## config.mk

```make
export PLATFORM = ihp-sg13g2
export DESIGN_NAME = fetch_stage
export DESIGN_NICKNAME = d
export VERILOG_FILES = /design/src/rtl/fetch_stage.sv
export SDC_FILE = /design/constraint.sdc
export NUM_CORES = 1
export LEC_CHECK = 0
export ABC_AREA = 0
export BUFFER_PORTS_ARGS = -buffer_cell sg13g2_buf_2
export CAP_MARGIN = 5
export CORE_UTILIZATION = 52
export CTS_CLUSTER_DIAMETER = 40
export CTS_CLUSTER_SIZE = 6
export DETAILED_ROUTE_END_ITERATION = 16
export PLACE_DENSITY = 0.78
export SKIP_LAST_GASP = 1
export SLEW_MARGIN = 5
export SYNTH_ARGS = -nofsm -noshare
export SYNTH_HDL_FRONTEND = slang
export SYNTH_SLANG_ARGS = --single-unit
export TNS_END_PERCENT = 30
```

## constraint.sdc

```tcl
create_clock -name clk_i -period 1.4 [get_ports clk_i]
set_input_delay 0 -clock clk_i [delete_from_list [all_inputs] [get_ports clk_i]]
set_output_delay 0 -clock clk_i [all_outputs]
set_load 0.05 [all_outputs]
```

## src/rtl/fetch_stage.sv

```systemverilog
// fetch_stage: instruction fetch (IF) stage of the 5-stage pipeline.
// It owns the PC and keeps a single imem request outstanding. It presents
// {valid, pc, pc+4, instruction} to decode. A one-entry skid buffer catches a
// response that returns while decode is stalled. A redirect from execute
// reloads the PC, flushes the IF/ID entry and discards any in-flight response.
//
// Ports:
//   clk_i, reset_i              clock, synchronous active-high reset
//   pc_new_i, pc_select_i       redirect target / strobe from execute
//   stall_i                     decode stall, holds the IF/ID entry
//   imem_req_o, imem_addr_o     fetch request and word-aligned address
//   imem_gnt_i                  request accepted this cycle
//   imem_rvalid_i, imem_rdata_i response strobe / instruction word
//   valid_o, pc_o, pcsrc_o,     IF/ID entry: valid, PC, PC+4, instruction
//   instruction_o               (NOP_INSTR whenever valid_o = 0)
//
// state   | meaning
// --------+-------------------------------------------------------------
// S_FETCH | request asserted for pc_q, waiting for grant
// S_WAIT  | one granted request outstanding, waiting for rvalid
// S_HOLD  | skid buffer full, waiting for decode to un-stall

module fetch_stage #(
   parameter logic [31:0] RESET_PC  = 32'h0000_0000,
   parameter logic [31:0] NOP_INSTR = 32'h0000_0013
) (
   input  logic        clk_i,
   input  logic        reset_i,
   input  logic [31:0] pc_new_i,
   input  logic        pc_select_i,
   input  logic        stall_i,
   output logic        imem_req_o,
   output logic [31:0] imem_addr_o,
   input  logic        imem_gnt_i,
   input  logic        imem_rvalid_i,
   input  logic [31:0] imem_rdata_i,
   output logic        valid_o,
   output logic [31:0] pc_o,
   output logic [31:0] pcsrc_o,
   output logic [31:0] instruction_o
);

   localparam logic [31:0] WORD_MASK = 32'hFFFF_FFFC;

   typedef enum logic [1:0] {
      S_FETCH = 2'd0,
      S_WAIT  = 2'd1,
      S_HOLD  = 2'd2
   } state_t;

   state_t      state_q, state_d;
   logic [31:0] pc_q, pc_d;
   logic [31:0] req_pc_q, req_pc_d;
   logic [31:0] skid_pc_q, skid_pc_d;
   logic [31:0] skid_instr_q, skid_instr_d;
   logic        discard_q, discard_d;

   logic        valid_q, valid_d;
   logic [31:0] pc_out_q, pc_out_d;
   logic [31:0] pcsrc_q, pcsrc_d;
   logic [31:0] instr_q, instr_d;

   logic        redirect;
   logic [31:0] target;
   logic        out_free;
   logic        load_resp;
   logic        load_skid;

   assign redirect = pc_select_i;
   assign target   = pc_new_i & WORD_MASK;
   assign out_free = !stall_i || !valid_q;

   always_comb begin
      state_d      = state_q;
      pc_d         = pc_q;
      req_pc_d     = req_pc_q;
      skid_pc_d    = skid_pc_q;
      skid_instr_d = skid_instr_q;
      discard_d    = discard_q;
      load_resp    = 1'b0;
      load_skid    = 1'b0;

      case (state_q)
         S_FETCH: begin
            if (imem_gnt_i) begin
               req_pc_d = pc_q;
               state_d  = S_WAIT;
               if (redirect) begin
                  // Request already went out for the old path; drop its reply.
                  pc_d      = target;
                  discard_d = 1'b1;
               end else begin
                  pc_d = pc_q + 32'd4;
               end
            end else if (redirect) begin
               pc_d = target;
            end
         end
         S_WAIT: begin
            if (redirect) begin
               pc_d = target;
            end
            if (imem_rvalid_i) begin
               if (discard_q || redirect) begin
                  discard_d = 1'b0;
                  state_d   = S_FETCH;
               end else if (out_free) begin
                  load_resp = 1'b1;
                  state_d   = S_FETCH;
               end else begin
                  skid_pc_d    = req_pc_q;
                  skid_instr_d = imem_rdata_i;
                  state_d      = S_HOLD;
               end
            end else if (redirect) begin
               discard_d = 1'b1;
            end
         end
         S_HOLD: begin
            // Skid occupancy is implied by the state, so leaving it clears it.
            if (redirect) begin
               pc_d    = target;
               state_d = S_FETCH;
            end else if (!stall_i) begin
               load_skid = 1'b1;
               state_d   = S_FETCH;
            end
         end
         default: begin
            state_d = S_FETCH;
         end
      endcase
   end

   always_comb begin
      valid_d  = valid_q;
      pc_out_d = pc_out_q;
      pcsrc_d  = pcsrc_q;
      instr_d  = instr_q;

      if (load_resp) begin
         valid_d  = 1'b1;
         pc_out_d = req_pc_q;
         pcsrc_d  = req_pc_q + 32'd4;
         instr_d  = imem_rdata_i;
      end else if (load_skid) begin
         valid_d  = 1'b1;
         pc_out_d = skid_pc_q;
         pcsrc_d  = skid_pc_q + 32'd4;
         instr_d  = skid_instr_q;
      end else if (redirect || !stall_i) begin
         // Flush on redirect even under stall; otherwise insert a bubble.
         valid_d = 1'b0;
         instr_d = NOP_INSTR;
      end
   end

   always_ff @(posedge clk_i) begin
      if (reset_i) begin
         state_q      <= S_FETCH;
         pc_q         <= RESET_PC;
         req_pc_q     <= 32'h0;
         skid_pc_q    <= 32'h0;
         skid_instr_q <= NOP_INSTR;
         discard_q    <= 1'b0;
         valid_q      <= 1'b0;
         pc_out_q     <= 32'h0;
         pcsrc_q      <= 32'h0;
         instr_q      <= NOP_INSTR;
      end else begin
         state_q      <= state_d;
         pc_q         <= pc_d;
         req_pc_q     <= req_pc_d;
         skid_pc_q    <= skid_pc_d;
         skid_instr_q <= skid_instr_d;
         discard_q    <= discard_d;
         valid_q      <= valid_d;
         pc_out_q     <= pc_out_d;
         pcsrc_q      <= pcsrc_d;
         instr_q      <= instr_d;
      end
   end

   assign imem_req_o    = (state_q == S_FETCH) && !reset_i;
   assign imem_addr_o   = pc_q & WORD_MASK;
   assign valid_o       = valid_q;
   assign pc_o          = pc_out_q;
   assign pcsrc_o       = pcsrc_q;
   assign instruction_o = instr_q;

endmodule

```

## ihp-sg13g2_excerpts/config.mk

```make
# Some lines of ihp-sg13g2/config.mk
# The design's config.mk overrides what is set with ?=.
export DONT_USE_CELLS += \
sg13g2_lgcp_1 \
sg13g2_sighold \
sg13g2_slgcp_1 \
sg13g2_dfrbp_2
export CORE_MARGIN ?= 17.5
export PLACE_DENSITY ?= 0.65
export MIN_ROUTING_LAYER    ?= Metal2
export MAX_ROUTING_LAYER    ?= Metal5
```

## ihp-sg13g2_excerpts/tech.lef

```lef
# Some lines of ihp-sg13g2/lef/sg13g2_tech.lef
LAYER Metal1
  TYPE ROUTING ;
  DIRECTION HORIZONTAL ;
  PITCH 0.42 ;
  WIDTH 0.16 ;
END Metal1
LAYER Metal2
  TYPE ROUTING ;
  DIRECTION VERTICAL ;
  PITCH 0.48 ;
  WIDTH 0.20 ;
END Metal2
LAYER Metal3
  TYPE ROUTING ;
  DIRECTION HORIZONTAL ;
  PITCH 0.42 ;
  WIDTH 0.20 ;
END Metal3
LAYER Metal4
  TYPE ROUTING ;
  DIRECTION VERTICAL ;
  PITCH 0.48 ;
  WIDTH 0.20 ;
END Metal4
LAYER Metal5
  TYPE ROUTING ;
  DIRECTION HORIZONTAL ;
  PITCH 0.42 ;
  WIDTH 0.20 ;
END Metal5
# Some lines of ihp-sg13g2/lef/sg13g2_stdcell.lef
SITE CoreSite
  CLASS CORE ;
  SIZE 0.48 BY 3.78 ;
END CoreSite
```

## ihp-sg13g2_excerpts/setRC.tcl

```tcl
# Some lines of ihp-sg13g2/setRC.tcl
# Resistance in kohm and capacitance in pF, per um of wire. Final timing uses extracted values instead.
set_layer_rc -layer Metal2 -resistance 2.53519E-03 -capacitance 1.69121E-04
set_layer_rc -layer Metal3 -resistance 1.54329E-03 -capacitance 1.82832E-04
set_layer_rc -layer Metal4 -resistance 6.31424E-04 -capacitance 1.66454E-04
set_layer_rc -layer Metal5 -resistance 6.84051E-04 -capacitance 8.57431E-05
set_wire_rc -signal -resistance 2.07259E-03 -capacitance 1.73072E-04
set_wire_rc -clock -resistance 2.48603E-03 -capacitance 1.44812E-04
```

## ihp-sg13g2_excerpts/cells.lib

```liberty
/* Parts of the Liberty data used for synthesis and timing (excerpt, values as in the source). It
   holds, for a selection of cell families, the type with the most total area after synthesis of the
   first run. Some cells of the worst setup path after layout of the first run are included. Some of
   that path's arcs have their delay table, in full. Further tables are examples, with their first
   few index points only. Everything else is left out. */
/* ihp-sg13g2/lib/sg13g2_stdcell_typ_1p20V_25C.lib */
library (sg13g2_stdcell_typ_1p20V_25C) {
  delay_model : table_lookup;
  capacitive_load_unit (1,pf);
  leakage_power_unit : "1pW";
  time_unit : "1ns";
  voltage_unit : "1V";
  nom_temperature : 25;
  nom_voltage : 1.2;
  operating_conditions (sg13g2_stdcell_typ_1p20V_25C) {
    process : 1;
    temperature : 25;
    voltage : 1.2;
  }
  lu_table_template (TIMING_DELAY_7x7ds1) {
    variable_1 : input_net_transition;
    variable_2 : total_output_net_capacitance;
  }
  power_lut_template (passive_POWER_7x1ds1) {
    variable_1 : input_transition_time;
  }
  cell (sg13g2_a21oi_1) {
    area : 9.072;
    cell_leakage_power : 114.477;
    pin (Y) {
      direction : "output";
      function : "!((A1*A2)+B1)";
      max_capacitance : 0.3;
    }
    pin (A1) {
      direction : "input";
      capacitance : 0.00301392;
    }
    pin (A2) {
      direction : "input";
      capacitance : 0.00304949;
    }
    pin (B1) {
      direction : "input";
      capacitance : 0.00287829;
    }
  }
  cell (sg13g2_buf_1) {
    area : 7.2576;
    cell_leakage_power : 110.317;
    pin (X) {
      direction : "output";
      function : "A";
      max_capacitance : 0.3;
      timing () {
        related_pin : "A";
        timing_sense : positive_unate;
        timing_type : combinational;
        cell_rise (TIMING_DELAY_7x7ds1) {
          index_1 ("0.0186, 0.0966, 0.174, 0.3294, 0.6408, 1.263, 2.5074");
          index_2 ("0.001, 0.0234, 0.039, 0.0648, 0.108, 0.18, 0.3");
          values ( \
            "0.0497009, 0.115315, 0.158891, 0.230819, 0.350969, 0.551218, 0.884669", \
            "0.0829743, 0.149228, 0.192875, 0.26469, 0.385024, 0.585176, 0.91895", \
            "0.103788, 0.170779, 0.214343, 0.286279, 0.406452, 0.606907, 0.940268", \
            "0.132908, 0.202704, 0.246186, 0.317797, 0.437829, 0.63809, 0.971759", \
            "0.172056, 0.249008, 0.292117, 0.363637, 0.483223, 0.683356, 1.01661", \
            "0.224761, 0.315172, 0.358203, 0.429152, 0.5489, 0.747993, 1.08054", \
            "0.295565, 0.406667, 0.45348, 0.525325, 0.64542, 0.845755, 1.1786" \
          );
        }
      }
    }
    pin (A) {
      direction : "input";
      capacitance : 0.00226339;
    }
  }
  cell (sg13g2_dfrbpq_1) {
    area : 48.9888;
    cell_leakage_power : 510.516;
    pin (Q) {
      direction : "output";
      function : "IQ";
      max_capacitance : 0.3;
    }
    pin (CLK) {
      direction : "input";
      capacitance : 0.00276968;
      internal_power () {
        rise_power (passive_POWER_7x1ds1) {
          index_1 ("0.0186, 0.0966");
          values ( \
            "0.0110468, 0.0106605" \
          );
        }
      }
    }
    pin (D) {
      direction : "input";
      capacitance : 0.00141962;
    }
    pin (RESET_B) {
      direction : "input";
      capacitance : 0.00508666;
    }
    ff (IQ,IQN) {
      clear : "RESET_B'";
      clocked_on : "CLK";
      next_state : "D";
    }
  }
  cell (sg13g2_nand2_1) {
    area : 7.2576;
    cell_leakage_power : 81.2456;
    pin (Y) {
      direction : "output";
      function : "!(A*B)";
      max_capacitance : 0.3;
    }
    pin (A) {
      direction : "input";
      capacitance : 0.00288593;
    }
    pin (B) {
      direction : "input";
      capacitance : 0.00297812;
    }
  }
  cell (sg13g2_nand4_1) {
    area : 10.8864;
    pin (Y) {
      direction : "output";
      function : "!(A*B*C*D)";
      max_capacitance : 0.3;
      timing () {
        related_pin : "B";
        timing_sense : negative_unate;
        timing_type : combinational;
        cell_fall (TIMING_DELAY_7x7ds1) {
          index_1 ("0.0186, 0.0966, 0.174, 0.3294, 0.6408, 1.263, 2.5074");
          index_2 ("0.001, 0.0234, 0.039, 0.0648, 0.108, 0.18, 0.3");
          values ( \
            "0.0712232, 0.249198, 0.371532, 0.573904, 0.912287, 1.4768, 2.41725", \
            "0.0971045, 0.281225, 0.404159, 0.607289, 0.945852, 1.51009, 2.45048", \
            "0.115536, 0.311595, 0.435433, 0.638403, 0.97753, 1.54208, 2.48256", \
            "0.142168, 0.366828, 0.495835, 0.701153, 1.0408, 1.60588, 2.54714", \
            "0.179651, 0.458491, 0.602686, 0.821321, 1.16821, 1.73442, 2.67545", \
            "0.235331, 0.597597, 0.774187, 1.02576, 1.4034, 1.98936, 2.93715", \
            "0.322433, 0.80121, 1.02814, 1.34115, 1.78887, 2.44142, 3.4374" \
          );
        }
      }
    }
    pin (A) {
      direction : "input";
      capacitance : 0.00287103;
    }
    pin (B) {
      direction : "input";
      capacitance : 0.00301034;
    }
    pin (C) {
      direction : "input";
      capacitance : 0.00302907;
    }
    pin (D) {
      direction : "input";
      capacitance : 0.00299934;
    }
  }
}
```

-- The excerpt's cells in the synthesized netlist of the first run
- instances and area (cell ; number ; total area (sq um)):
    dfrbpq_1 ; 226 ; 11071.5
    nand2_1 ; 248 ; 1799.9
    a21oi_1 ; 148 ; 1342.7
    buf_1 ; 132 ; 958.0
    nand4_1 ; 20 ; 217.7
    other types (31) ; 610 ; 6696.5
    total ; 1384 ; 22086.3

-- Cell delays on the worst setup path of the routed design of the first run
With extracted wires. A load is pins plus wire; the timer also models wire resistance, so a delay can differ from the table's value at that load.
- path type: register to register
- launch clock arrival: 0.3119 ns
- arc by arc (cell ; pins ; edge in and out ; input wire delay (ns) ; input transition (ns) ; fanout ; load (pF) ; arc delay (ns)):
    dfrbpq_1 ; CLK->Q ; rise->fall ; 0.0000 ; 0.0238 ; 2 ; 0.0084 ; 0.1748
    nand3b_1 ; A_N->Y ; fall->fall ; 0.0002 ; 0.0347 ; 3 ; 0.0136 ; 0.1605
    buf_1 ; A->X ; fall->fall ; 0.0001 ; 0.1350 ; 1 ; 0.0068 ; 0.1102
    nor4_2 ; D->Y ; fall->rise ; 0.0001 ; 0.0337 ; 1 ; 0.0109 ; 0.1272
    buf_8 ; A->X ; rise->rise ; 0.0001 ; 0.1500 ; 7 ; 0.0654 ; 0.1359
    buf_1 ; A->X ; rise->rise ; 0.0015 ; 0.0489 ; 1 ; 0.0055 ; 0.0758
    mux2_1 ; S->X ; rise->rise ; 0.0000 ; 0.0325 ; 2 ; 0.0082 ; 0.1090
    nand4_1 ; B->Y ; rise->fall ; 0.0001 ; 0.0502 ; 3 ; 0.0126 ; 0.1750
    buf_1 ; A->X ; fall->fall ; 0.0002 ; 0.1704 ; 2 ; 0.0075 ; 0.1214
    or4_1 ; C->X ; fall->fall ; 0.0001 ; 0.0368 ; 1 ; 0.0083 ; 0.2004
    nand3_1 ; B->Y ; fall->rise ; 0.0002 ; 0.0571 ; 1 ; 0.0036 ; 0.0515
- arrival: 1.7563 ns
- data required time: 1.5907 ns
- setup slack: -0.1656 ns

==> reports/results.ini, run 1 <==
[worst_setup_path]
reg2regPathDepth=10
cp_data_arrival_time_ps=1760
worst_ep_required_time_ps=1590
crit_path_max_fanout=7
critical_path.startpoint_type=flop
critPathKind=reg2reg
crit_path_end_kind=flop

[routing]
drc=0
wl_per_cell_um=25.56
drtIter0Drc=935
via_per_inst=5.699
drt-pass1-iter-count=5
detail-route-antenna-nets=0
detail_route.wirelength_mm=53.45
via_count=11916

[place]
placed_cell_area_um2=26260
setup_slack_after_placement_ps=-106.0
io_buffer_count=195
finalWeightedCongestion=0.5500
place.detailed.hpwl_mm=40.45

[yosys]
synth_compound_gate_area_share_pct=11.96
syn-cell-area_um2=22090
synth_top_cell_area_share_pct=50.13
synthXorXnorAreaFrac_pct=1.643
postSynthAreaPerCell_um2=15.96
synth_comb_area_leader=simple AND/OR/NAND/NOR gates
ys_seq_elements=226
synthDistinctLibCells=36
synth_area_leaders=sg13g2_dfrbpq_1 50%, sg13g2_nand2_1 8.1%, sg13g2_a21oi_1 6.1%
post_synth_inst_count=1384
ys_warn_count=1
fraction_of_synthesized_area_in_multiplexers_pct=3.960
most_area_hungry_cell_type_in_the_yosys_netlist=sg13g2_dfrbpq_1
post_synth_and_or_nand_nor_area_fraction_pct=25.02
ys_seq_area_share_pct=50.13

[layout]
layout-area-overhead-vs-synth_pct=38.08
antennaDiodeCount=0
finalInstanceArea_um2=30500
ratio_of_cells_with_drive_above_1_in_the_final_layout_pct=17.41
num-nets-final=2131
layout.filler_cells=1895

[clocking]
cts.root.buffer_cell=sg13g2_buf_8
clkLatencyLatePin_ps=310
tritoncts.num_buffers=55
clock_tree_from_tritoncts=built
clock_sink_count=226
clk_transition_reported_paths_ps=20
clock_tree.htree_level_count=3
cts.path.max_buffers=3

[power_and_ir_drop]
powerDensity_nw_per_um2=591.2
leakage_nw=933.9
ir_drop_mv=11.10

[sta]
worst_slew_pin_slew_ps=287.5
pins_over_their_fanout_limit=0
worst_slew_margin_rel_pct=88.53
finalMaxSlewViolations=0
hold_slack_ps=20.12
finalSetupViolations=29
finalCriticalPeriod_ps=1566
max_freq_mhz=638.7
finalCritPeriodShare_pct=111.8
hold_viol_final=0
finalWorstSetupSlack_ps=-165.6
skew_ps=9.660
grt_setup_unrepaired=yes

[floorplanning]
die_area_um2=58130
dieHeight_um=241.1
tap_cells=0
floorplan.rows=54
core_area_um2=41930
initial_core_utilization_pct=52.67
num_io_pins=200
die_x_um=241.1

[outcome]
failed_checks=negative setup slack
outcome=finished with violations

[grt]
grt_start_max_net_pins=9
antenna_found_initial=0
grt_pass1_wl_mm=82.33
first_global_vias=12019
groute.usage.overall_pct=11.87
grt.overflow.total=0

[flow_run]
timing.max_cap.violations=0

[worst_hold_path]
worstHoldPathType=in2reg
min_delay_path_depth=5

==> registers in the layout, indices dropped and copies added (netlist names) <==
register and flops:
pc_o 32, discard_q 1, req_pc_q 32, skid_instr_q 32
pcsrc_o 30, skid_pc_q 32, state_q 2, valid_o 1
instruction_o 32, pc_q 32
==> worst max-delay path, stage by stage (launching register included) <==
cell	delay, ps
sg13g2_dfrbpq_1	170
sg13g2_nand3b_1	160
sg13g2_buf_1	110
sg13g2_nor4_2	130
sg13g2_buf_8	140
sg13g2_buf_1	80
sg13g2_mux2_1	110
sg13g2_nand4_1	170
sg13g2_buf_1	120
sg13g2_or4_1	200
sg13g2_nand3_1	50
==> timing repair <==
item	4_1_cts	5_1_grt
pin swaps	3	33
endpoints found under the hold margin	89	0
setup buffers	7	25
gates resized for setup	15	58
endpoints found under the setup margin	75	138
hold buffers	59	0
==> cell type report <==
cell class | count | area, um2 | share of cell area (%)
repair buffers | 562 | 5527 | 18.12
multi-input cells | 972 | 9509 | 31.18
tie cells | 228 | 1655 | 5.426
clock inverters | 25 | 165.1 | 0.5414
clock buffers | 62 | 2475 | 8.115
inverters | 16 | 87.09 | 0.2856
flip-flops and latches | 226 | 11080 | 36.33
==> final timing paths <==
| path | startpoint | endpoint | slack [ps] |
|---|---|---|---|
| setup / recovery | state_q[1] | pcsrc_o[29] | -170 |
| hold / removal | pc_new_i[10] | pc_q[10] | 20 |
| setup reg to reg | state_q[1] | pcsrc_o[29] | -170 |
| hold reg to reg | pc_q[1] | pc_q[1] | 280 |
==> placed cells by master, fill, tap and decap left out, drive strengths merged, types with 3 or more instances in the layout <==
master,synthesis,layout
buf,168,565
nand2,250,250
tiehi,1,226
dfrbpq,226,226
a21oi,148,148
nor2,123,123
dlygate4sd3,0,59
o21ai,54,54
nand3,53,53
nor3,48,48
mux2,48,48
and3,47,47
inv,16,41
a221oi,37,37
and2,36,36
nand4,20,20
and4,17,17
xor2,14,14
a21o,12,12
xnor2,11,11
a22oi,11,11
or4,10,10
nor4,9,9
nand2b,8,8
or2,6,6
or3,5,5
nand3b,3,3
==> metrics by stage <==
step	instances	utilization (%)	TNS (ps)	power (W)
2_1_floorplan	1610	-	-1584	0.009571
3_3_place_gp	1912	62.58	-2129	0.009852
3_5_place_dp	1914	62.62	-3666	0.009873
4_1_cts	2067	71.49	-1189	0.01800
5_1_grt	2091	72.72	-5926	0.01842
6_report	2091	72.72	-1825	0.01803
==> power by group <==
| part | switching [W] | internal, W |
|---|---|---|
| logic | 0.000654 | 0.000389 |
| clock network | 0.00239 | 0.00566 |
| registers | 0.0000507 | 0.00888 |
==> synthesized netlist by cell type <==
| master | number |
|---|---|
| sg13g2_a21o_1 | 12 |
| sg13g2_a21oi_1 | 148 |
| sg13g2_a221oi_1 | 37 |
| sg13g2_a22oi_1 | 11 |
| sg13g2_and2_1 | 36 |
| sg13g2_and3_1 | 47 |
| sg13g2_and4_1 | 15 |
| sg13g2_and4_2 | 2 |
| sg13g2_buf_1 | 132 |
| sg13g2_buf_2 | 15 |
| sg13g2_buf_4 | 9 |
| sg13g2_buf_8 | 12 |
| sg13g2_dfrbpq_1 | 226 |
| sg13g2_inv_1 | 16 |
| sg13g2_mux2_1 | 46 |
| sg13g2_mux2_2 | 2 |
| sg13g2_nand2_1 | 248 |
| sg13g2_nand2_2 | 2 |
| sg13g2_nand2b_1 | 8 |
| sg13g2_nand3_1 | 53 |
| sg13g2_nand3b_1 | 3 |
| sg13g2_nand4_1 | 20 |
| sg13g2_nor2_1 | 122 |
| sg13g2_nor2_2 | 1 |
| sg13g2_nor2b_1 | 2 |
| sg13g2_nor3_1 | 48 |
| sg13g2_nor4_1 | 8 |
| sg13g2_nor4_2 | 1 |
| sg13g2_o21ai_1 | 54 |
| sg13g2_or2_1 | 6 |
| sg13g2_or3_1 | 5 |
| sg13g2_or4_1 | 10 |
| sg13g2_tiehi | 1 |
| sg13g2_tielo | 1 |
| sg13g2_xnor2_1 | 11 |
| sg13g2_xor2_1 | 14 |
==> routing by layer <==
layer	global-route usage, %	wire length (um)
Metal2	29.76	27640
Metal4	0.1730	2186
Metal5	0	16
Metal3	18.69	23610
==> cells by family after synthesis <==
family,Yosys count
simple gates,637
compound gates,262
flops,226
buf+inv,184
mux,48
xor+xnor,25
other cells,2
Note: power is estimated with default switching activity, not from simulation.
==> run 2, diff against run 1 <==
--- a/config.mk
+++ b/config.mk
@@ -6,13 +6,13 @@
 export NUM_CORES = 1
 export LEC_CHECK = 0
 export ABC_AREA = 0
-export BUFFER_PORTS_ARGS = -buffer_cell sg13g2_buf_2
 export CAP_MARGIN = 5
-export CORE_UTILIZATION = 52
+export CORE_UTILIZATION = 57
 export CTS_CLUSTER_DIAMETER = 40
 export CTS_CLUSTER_SIZE = 6
 export DETAILED_ROUTE_END_ITERATION = 16
-export PLACE_DENSITY = 0.78
+export DONT_BUFFER_PORTS = 1
+export PLACE_DENSITY = 0.79
 export SKIP_LAST_GASP = 1
 export SLEW_MARGIN = 5
 export SYNTH_ARGS = -nofsm -noshare
==> run 2 against run 1 <==
Net effect:
- the flow finishes with violations (negative hold slack, negative setup slack)
- clock skew down 0.51 ps
- core utilization up 2.2 points
- die area down 7.5%
- cell area down 7.0%
- flip-flop and latch count unchanged
- combinational power down 26%
- via count down 8.6%
- register-to-register slack better by 70 ps
- hold slack worse by 270 ps
- sequential share of layout area up 2.7 points
- sequential power up 0.7%
- critical path type unchanged
- largest power group unchanged
- highest routed layer unchanged
==> reports/results.ini, run 2 (synthesized netlist as in run 1, its figures left out) <==
[outcome]
outcome=finished with violations  ; unchanged
failed_checks=negative hold slack, negative setup slack  ; was negative setup slack

[sta]
worst_slew_margin_rel_pct=82.87  ; was 88.53%
pins_over_their_fanout_limit=0  ; unchanged
finalWorstSetupSlack_ps=-95.18  ; was -165.6 ps
finalSetupViolations=37  ; was 29
skew_ps=9.152  ; was 9.660 ps
max_freq_mhz=668.8  ; was 638.7 MHz
finalCriticalPeriod_ps=1495  ; was 1566 ps
worst_slew_pin_slew_ps=429.6  ; was 287.5 ps
hold_viol_final=199  ; was 0
finalCritPeriodShare_pct=106.8  ; was 111.8%
grt_setup_unrepaired=yes  ; unchanged
finalMaxSlewViolations=0  ; unchanged
hold_slack_ps=-245.0  ; was 20.12 ps
fin_tns_setup_ps=-1324  ; was -1825 ps

[clocking]
clkLatencyLatePin_ps=310  ; about the same
tritoncts.num_buffers=55  ; unchanged
cts.root.buffer_cell=sg13g2_buf_8  ; unchanged
clock_tree.htree_level_count=3  ; unchanged
clk_transition_reported_paths_ps=20  ; about the same
clock_sink_count=226  ; unchanged
cts.path.max_buffers=3  ; unchanged
clock_tree_from_tritoncts=built  ; unchanged

[worst_setup_path]
r2r-end=pcsrc_o[13]  ; was pcsrc_o[29]
crit_path_end_kind=flop  ; unchanged
setup.reg_to_reg.worst_slack_ps=-100  ; was -170 ps
critical_path_end=pcsrc_o[13]  ; was pcsrc_o[29]
critPathKind=reg2reg  ; unchanged
cp_data_arrival_time_ps=1680  ; was 1760 ps
crit_path_max_fanout=6  ; was 7
beginning_of_the_worst_register_to_register_path=state_q[1]  ; unchanged
reg2regPathDepth=8  ; was 10
crit_path_start=state_q[1]  ; unchanged
worst_ep_required_time_ps=1580  ; was 1590 ps
critical_path.startpoint_type=flop  ; unchanged

[routing]
drt-pass1-iter-count=5  ; unchanged
wl_metal4_mm=1.956  ; was 2.186 mm
detail_route.wirelength_mm=50.54  ; was 53.45 mm
metal2_length_mm=25.70  ; was 27.64 mm
via_per_inst=5.925  ; was 5.699
metal3_wirelength_mm=22.87  ; was 23.61 mm
drc=0  ; unchanged
drtIter0Drc=795  ; was 935
via_count=10891  ; was 11.92k
detail-route-antenna-nets=0  ; unchanged
wl_per_cell_um=27.49  ; was 25.56 um

[place]
setup_slack_after_placement_ps=-140.1  ; was -106.0 ps
place.detailed.hpwl_mm=36.66  ; was 40.45 mm
io_buffer_count=0  ; was 195
finalWeightedCongestion=0.5454  ; was 0.5500

[power_and_ir_drop]
power.switching_fraction_pct=16.81  ; was 17.16%
relative_contribution_of_the_clock_network_to_total_power_pct=45.2  ; was 44.7%
power_total_w=0.01782  ; was 0.01803 W
leakage_nw=812.6  ; was 933.9 nW
ir_drop_mv=13.81  ; was 11.10 mV
pwr-share-comb_pct=4.3  ; was 5.8%
seqPwrFrac_pct=50.5  ; was 49.5%
powerDensity_nw_per_um2=628.4  ; was 591.2 nW/um2
switching_power_w=0.002995  ; was 0.003094 W
internal-power_w=0.01482  ; was 0.01493 W

[floorplanning]
initial_core_utilization_pct=58.36  ; was 52.67%
tap_cells=0  ; unchanged
core_area_um2=37850  ; was 41,930 um2
floorplan.rows=51  ; was 54
dieHeight_um=231.8  ; was 241.1 um
die_x_um=231.8  ; was 241.1 um
num_io_pins=200  ; unchanged
die_area_um2=53750  ; was 58,130 um2

[grt]
globalRoutemetal3Util_pct=19.57  ; was 18.69%
antenna_found_initial=0  ; unchanged
groute.usage.overall_pct=12.11  ; was 11.87%
grt_pass1_wl_mm=77.43  ; was 82.33 mm
grt.overflow.total=0  ; unchanged
grt_use_metal2_pct=29.61  ; was 29.76%
grt_start_max_net_pins=197  ; was 9
grt_util_metal4_pct=0.3404  ; was 0.1730%
first_global_vias=11098  ; was 12.02k
grt_most_used_layer=Metal2  ; unchanged

[layout]
layout-area-overhead-vs-synth_pct=28.37  ; was 38.08%
layout_common_cells=247 x sg13g2_nand2_1, 226 x sg13g2_tiehi, 225 x sg13g2_dfrbpq_1  ; was 247 x sg13g2_buf_1, 245 x sg13g2_nand2_1, 226 x sg13g2_tiehi
num-nets-final=1881  ; was 2,131
ratio_of_cells_with_drive_above_1_in_the_final_layout_pct=8.977  ; was 17.41%
final_common_cell=sg13g2_nand2_1  ; was sg13g2_buf_1
antennaDiodeCount=0  ; unchanged

[worst_hold_path]
worstHoldPathType=in2reg  ; unchanged

[flow_run]
timing.max_cap.violations=0  ; unchanged

-- run 2: changes by cell type in the layout (fill, tap and decap cells not counted), sizes merged --
cell         before  now
dlygate4sd3      59   60
inv              41   39
buf             565  313
-- run 2: per-layer routing --
metal	vias up	share of wire, %
Metal5	-	0.022
Metal4	4	3.9
Metal3	323	45
Metal2	4983	51
Metal1	5581	-
-- run 2: power groups by stage --
stage | clock, W | sequential, W | combinational, W
2_1_floorplan | 0 | 0.00905 | 0.000519
3_3_place_gp | 0 | 0.00905 | 0.000585
3_5_place_dp | 0 | 0.00906 | 0.000597
4_1_cts | 0.00807 | 0.00899 | 0.000715
5_1_grt | 0.00837 | 0.00900 | 0.000842
6_report | 0.00805 | 0.00899 | 0.000773
-- run 2: cell type report --
cell class / instances / area (um2)
inverter: 16 / 87.09
clock buffer: 61 / 2468
clock inverter: 23 / 157.9
sequential: 226 / 11070
fill: 1531 / 9495
tie: 228 / 1655
timing repair buffer: 312 / 3438
multi-input combinational: 972 / 9473
-- run 2: how the worst min path moves through the flow --
stage                     startpoint          endpoint  slack (ps)  cells after the start
global placement    imem_rdata_i[29]  skid_instr_q[29]         110                      2
global route                 reset_i          pc_o[27]        -210                      1
CTS                          reset_i          pc_o[17]        -220                      1
finish                       reset_i          pc_o[17]        -250                      1
detailed placement   imem_rdata_i[3]   skid_instr_q[3]         110                      2
floorplan           imem_rdata_i[10]  skid_instr_q[10]         110                      2
-- run 2: metrics by stage --
stage | std cells | utilization (%) | cell area [um2] | hold slack [ps]
4_1_cts | 1822 | 73.74 | 27910 | -219.6
3_5_place_dp | 1673 | 63.96 | 24210 | 110.4
3_3_place_gp | 1673 | 63.96 | 24210 | 107.9
5_1_grt | 1838 | 74.91 | 28350 | -214.7
6_report | 1838 | 74.91 | 28350 | -245.0
2_1_floorplan | 1610 | - | 23750 | 105.8
-- run 2: worst max-delay path, stage by stage, from the launching register on --
cell	delay [ps]
sg13g2_dfrbpq_1	180
sg13g2_nand3b_1	140
sg13g2_or4_1	280
sg13g2_mux2_2	220
sg13g2_buf_1	90
sg13g2_buf_4	110
sg13g2_nand4_1	130
sg13g2_xor2_1	130
sg13g2_o21ai_1	90
-- run 2: what timing repair did --
action | 4_1_cts | 5_1_grt
gates resized for setup | 21 | 44
pin swaps | 11 | 13
hold endpoints to repair | 205 | 190
setup endpoints to repair | 125 | 192
gates cloned | 0 | 0
hold buffers | 54 | 6
setup buffers | 11 | 15
==> run 3, diff against run 2 <==
--- a/config.mk
+++ b/config.mk
@@ -12,7 +12,7 @@
 export CTS_CLUSTER_SIZE = 6
 export DETAILED_ROUTE_END_ITERATION = 16
 export DONT_BUFFER_PORTS = 1
-export PLACE_DENSITY = 0.79
+export PLACE_DENSITY = 0.8
 export SKIP_LAST_GASP = 1
 export SLEW_MARGIN = 5
 export SYNTH_ARGS = -nofsm -noshare
==> run 3 against run 2 <==
Net effect:
- the run ends with negative hold slack, max-fanout violations, negative setup slack unresolved
- core utilization down 0.057 points
- via count up 0.74%
- flip-flop and latch count unchanged
- worst setup slack better by 48 ps
- critical path type unchanged
- highest routed layer unchanged
==> reports/results.ini, run 3 (synthesized netlist as in run 1, its figures left out) <==
[outcome]
outcome=finished with violations  ; unchanged
failed_checks=negative hold slack, max-fanout violations, negative setup slack  ; was negative hold slack, negative setup slack

[clocking]
clock_tree_from_tritoncts=built  ; unchanged
cts.root.buffer_cell=sg13g2_buf_8  ; unchanged
clock_sink_count=226  ; unchanged
tritoncts.num_buffers=56  ; was 55
clock_tree.htree_level_count=3  ; unchanged
clkLatencyLatePin_ps=320  ; was 310 ps
cts.path.max_buffers=3  ; unchanged
clk_transition_reported_paths_ps=20  ; about the same

[power_and_ir_drop]
leakage_nw=804.8  ; was 812.6 nW
powerDensity_nw_per_um2=632.5  ; was 628.4 nW/um2
ir_drop_mv=18.61  ; was 13.81 mV
power_total_w=0.01792  ; was 0.01782 W

[grt]
antenna_found_initial=1  ; was 0
groute.usage.overall_pct=12.13  ; was 12.11%
grt_pass1_wl_mm=77.37  ; was 77.43 mm
grt_start_max_net_pins=197  ; unchanged
first_global_vias=11014  ; was 11.10k
grt.overflow.total=0  ; unchanged

[worst_setup_path]
crit_path_end_kind=flop  ; unchanged
worst_ep_required_time_ps=1580  ; about the same
cp_data_arrival_time_ps=1630  ; was 1680 ps
critPathKind=reg2reg  ; unchanged
crit_path_max_fanout=3  ; was 6
critical_path.startpoint_type=flop  ; unchanged

[worst_hold_path]
worstHoldPathType=in2reg  ; unchanged

[sta]
skew_ps=14.12  ; was 9.152 ps
fin_tns_setup_ps=-389.8  ; was -1324 ps
finalCritPeriodShare_pct=103.4  ; was 106.8%
finalSetupViolations=16  ; was 37
pins_over_their_fanout_limit=1  ; was 0
worst_slew_pin_slew_ps=823.9  ; was 429.6 ps
hold_slack_ps=-242.4  ; was -245.0 ps
finalMaxSlewViolations=0  ; unchanged
grt_setup_unrepaired=yes  ; unchanged
max_freq_mhz=690.8  ; was 668.8 MHz
worst_slew_margin_rel_pct=67.14  ; was 82.87%
finalWorstSetupSlack_ps=-47.53  ; was -95.18 ps
finalCriticalPeriod_ps=1448  ; was 1495 ps
hold_viol_final=191  ; was 199

[place]
placed_cell_area_um2=24190  ; was 24,210 um2
place.detailed.hpwl_mm=36.97  ; was 36.66 mm
finalWeightedCongestion=0.5556  ; was 0.5454
setup_slack_after_placement_ps=-83.03  ; was -140.1 ps
io_buffer_count=0  ; unchanged

[layout]
antennaDiodeCount=0  ; unchanged
layout_common_cells=248 x sg13g2_nand2_1, 226 x sg13g2_tiehi, 224 x sg13g2_dfrbpq_1  ; was 247 x sg13g2_nand2_1, 226 x sg13g2_tiehi, 225 x sg13g2_dfrbpq_1
ratio_of_cells_with_drive_above_1_in_the_final_layout_pct=10.38  ; was 8.977%
finalInstanceArea_um2=28330  ; was 28,350 um2
num-nets-final=1884  ; was 1,881
layout-area-overhead-vs-synth_pct=28.27  ; was 28.37%
final_common_cell=sg13g2_nand2_1  ; unchanged
post-route-util_pct=74.86  ; was 74.91%

[flow_run]
timing.max_cap.violations=0  ; unchanged

[floorplanning]
die_area_um2=53750  ; unchanged
die_x_um=231.8  ; unchanged
core_area_um2=37850  ; unchanged
num_io_pins=200  ; unchanged
tap_cells=0  ; unchanged
dieHeight_um=231.8  ; unchanged
initial_core_utilization_pct=58.36  ; unchanged
floorplan.rows=51  ; unchanged

[routing]
via_count=10972  ; was 10.89k
wl_per_cell_um=27.53  ; was 27.49 um
via_per_inst=5.963  ; was 5.925
drt-pass1-iter-count=6  ; was 5
drc=0  ; unchanged
drtIter0Drc=901  ; was 795
detail_route.wirelength_mm=50.65  ; was 50.54 mm
detail-route-antenna-nets=0  ; unchanged

==> run 3: critical path: stages (launching register included) <==
cell and delay [ps]:
sg13g2_dfrbpq_1 180, sg13g2_nand4_1 140, sg13g2_buf_1 120, sg13g2_nor4_1 280, sg13g2_buf_1 150, sg13g2_and3_1 150
sg13g2_a22oi_1 70, sg13g2_or2_1 150, sg13g2_a21oi_1 80
==> run 3: routing by layer <==
| layer | routed length, um | vias up | global-route usage [%] |
|---|---|---|---|
| Metal1 | - | 5568 | - |
| Metal2 | 24970 | 5037 | 29.15 |
| Metal3 | 23330 | 363 | 20.10 |
| Metal4 | 2319 | 4 | 0.2269 |
| Metal5 | 25 | - | 0 |
==> run 3: path summary, 6_finish.rpt <==
check | end | depth (start not counted) | slack (ps) | startpoint
worst max-delay path | pc_q[19] | 8 | -50 | pc_q[14]
worst min-delay path | pc_o[27] | 1 | -240 | reset_i
worst min register to register | pc_q[1] | 1 | 280 | pc_q[1]
worst max register to register | pc_q[19] | 8 | -50 | pc_q[14]
==> run 3: stage by stage <==
step                hold slack, ps  instances
floorplan                    105.8       1610
global placement             108.2       1683
detailed placement           112.0       1683
CTS                         -210.6       1821
global route                -214.3       1840
finish                      -242.4       1840
==> run 3: final cells by class <==
class | instances | area (um2)
Fill cell | 1590 | 9517
Sequential cell | 226 | 11080
Inverter | 16 | 87.09
Clock buffer | 62 | 2508
Timing Repair Buffer | 314 | 3360
Clock inverter | 22 | 154.2
Multi-Input combinational cell | 972 | 9491
Tie cell | 228 | 1655
==> run 3: what timing repair did <==
action | 4_1_cts | 5_1_grt
endpoints found under the hold margin | 205 | 194
setup endpoints to repair | 51 | 170
setup buffers | 4 | 15
pin swaps | 5 | 28
gates resized for setup | 22 | 60
hold buffers | 50 | 7
==> run 3: where the power goes <==
| group | internal [W] | switching [W] | total, W |
|---|---|---|---|
| combinational | 0.000275 | 0.000492 | 0.000766 |
| clock | 0.00575 | 0.00241 | 0.00816 |
| sequential | 0.00888 | 0.000113 | 0.00899 |
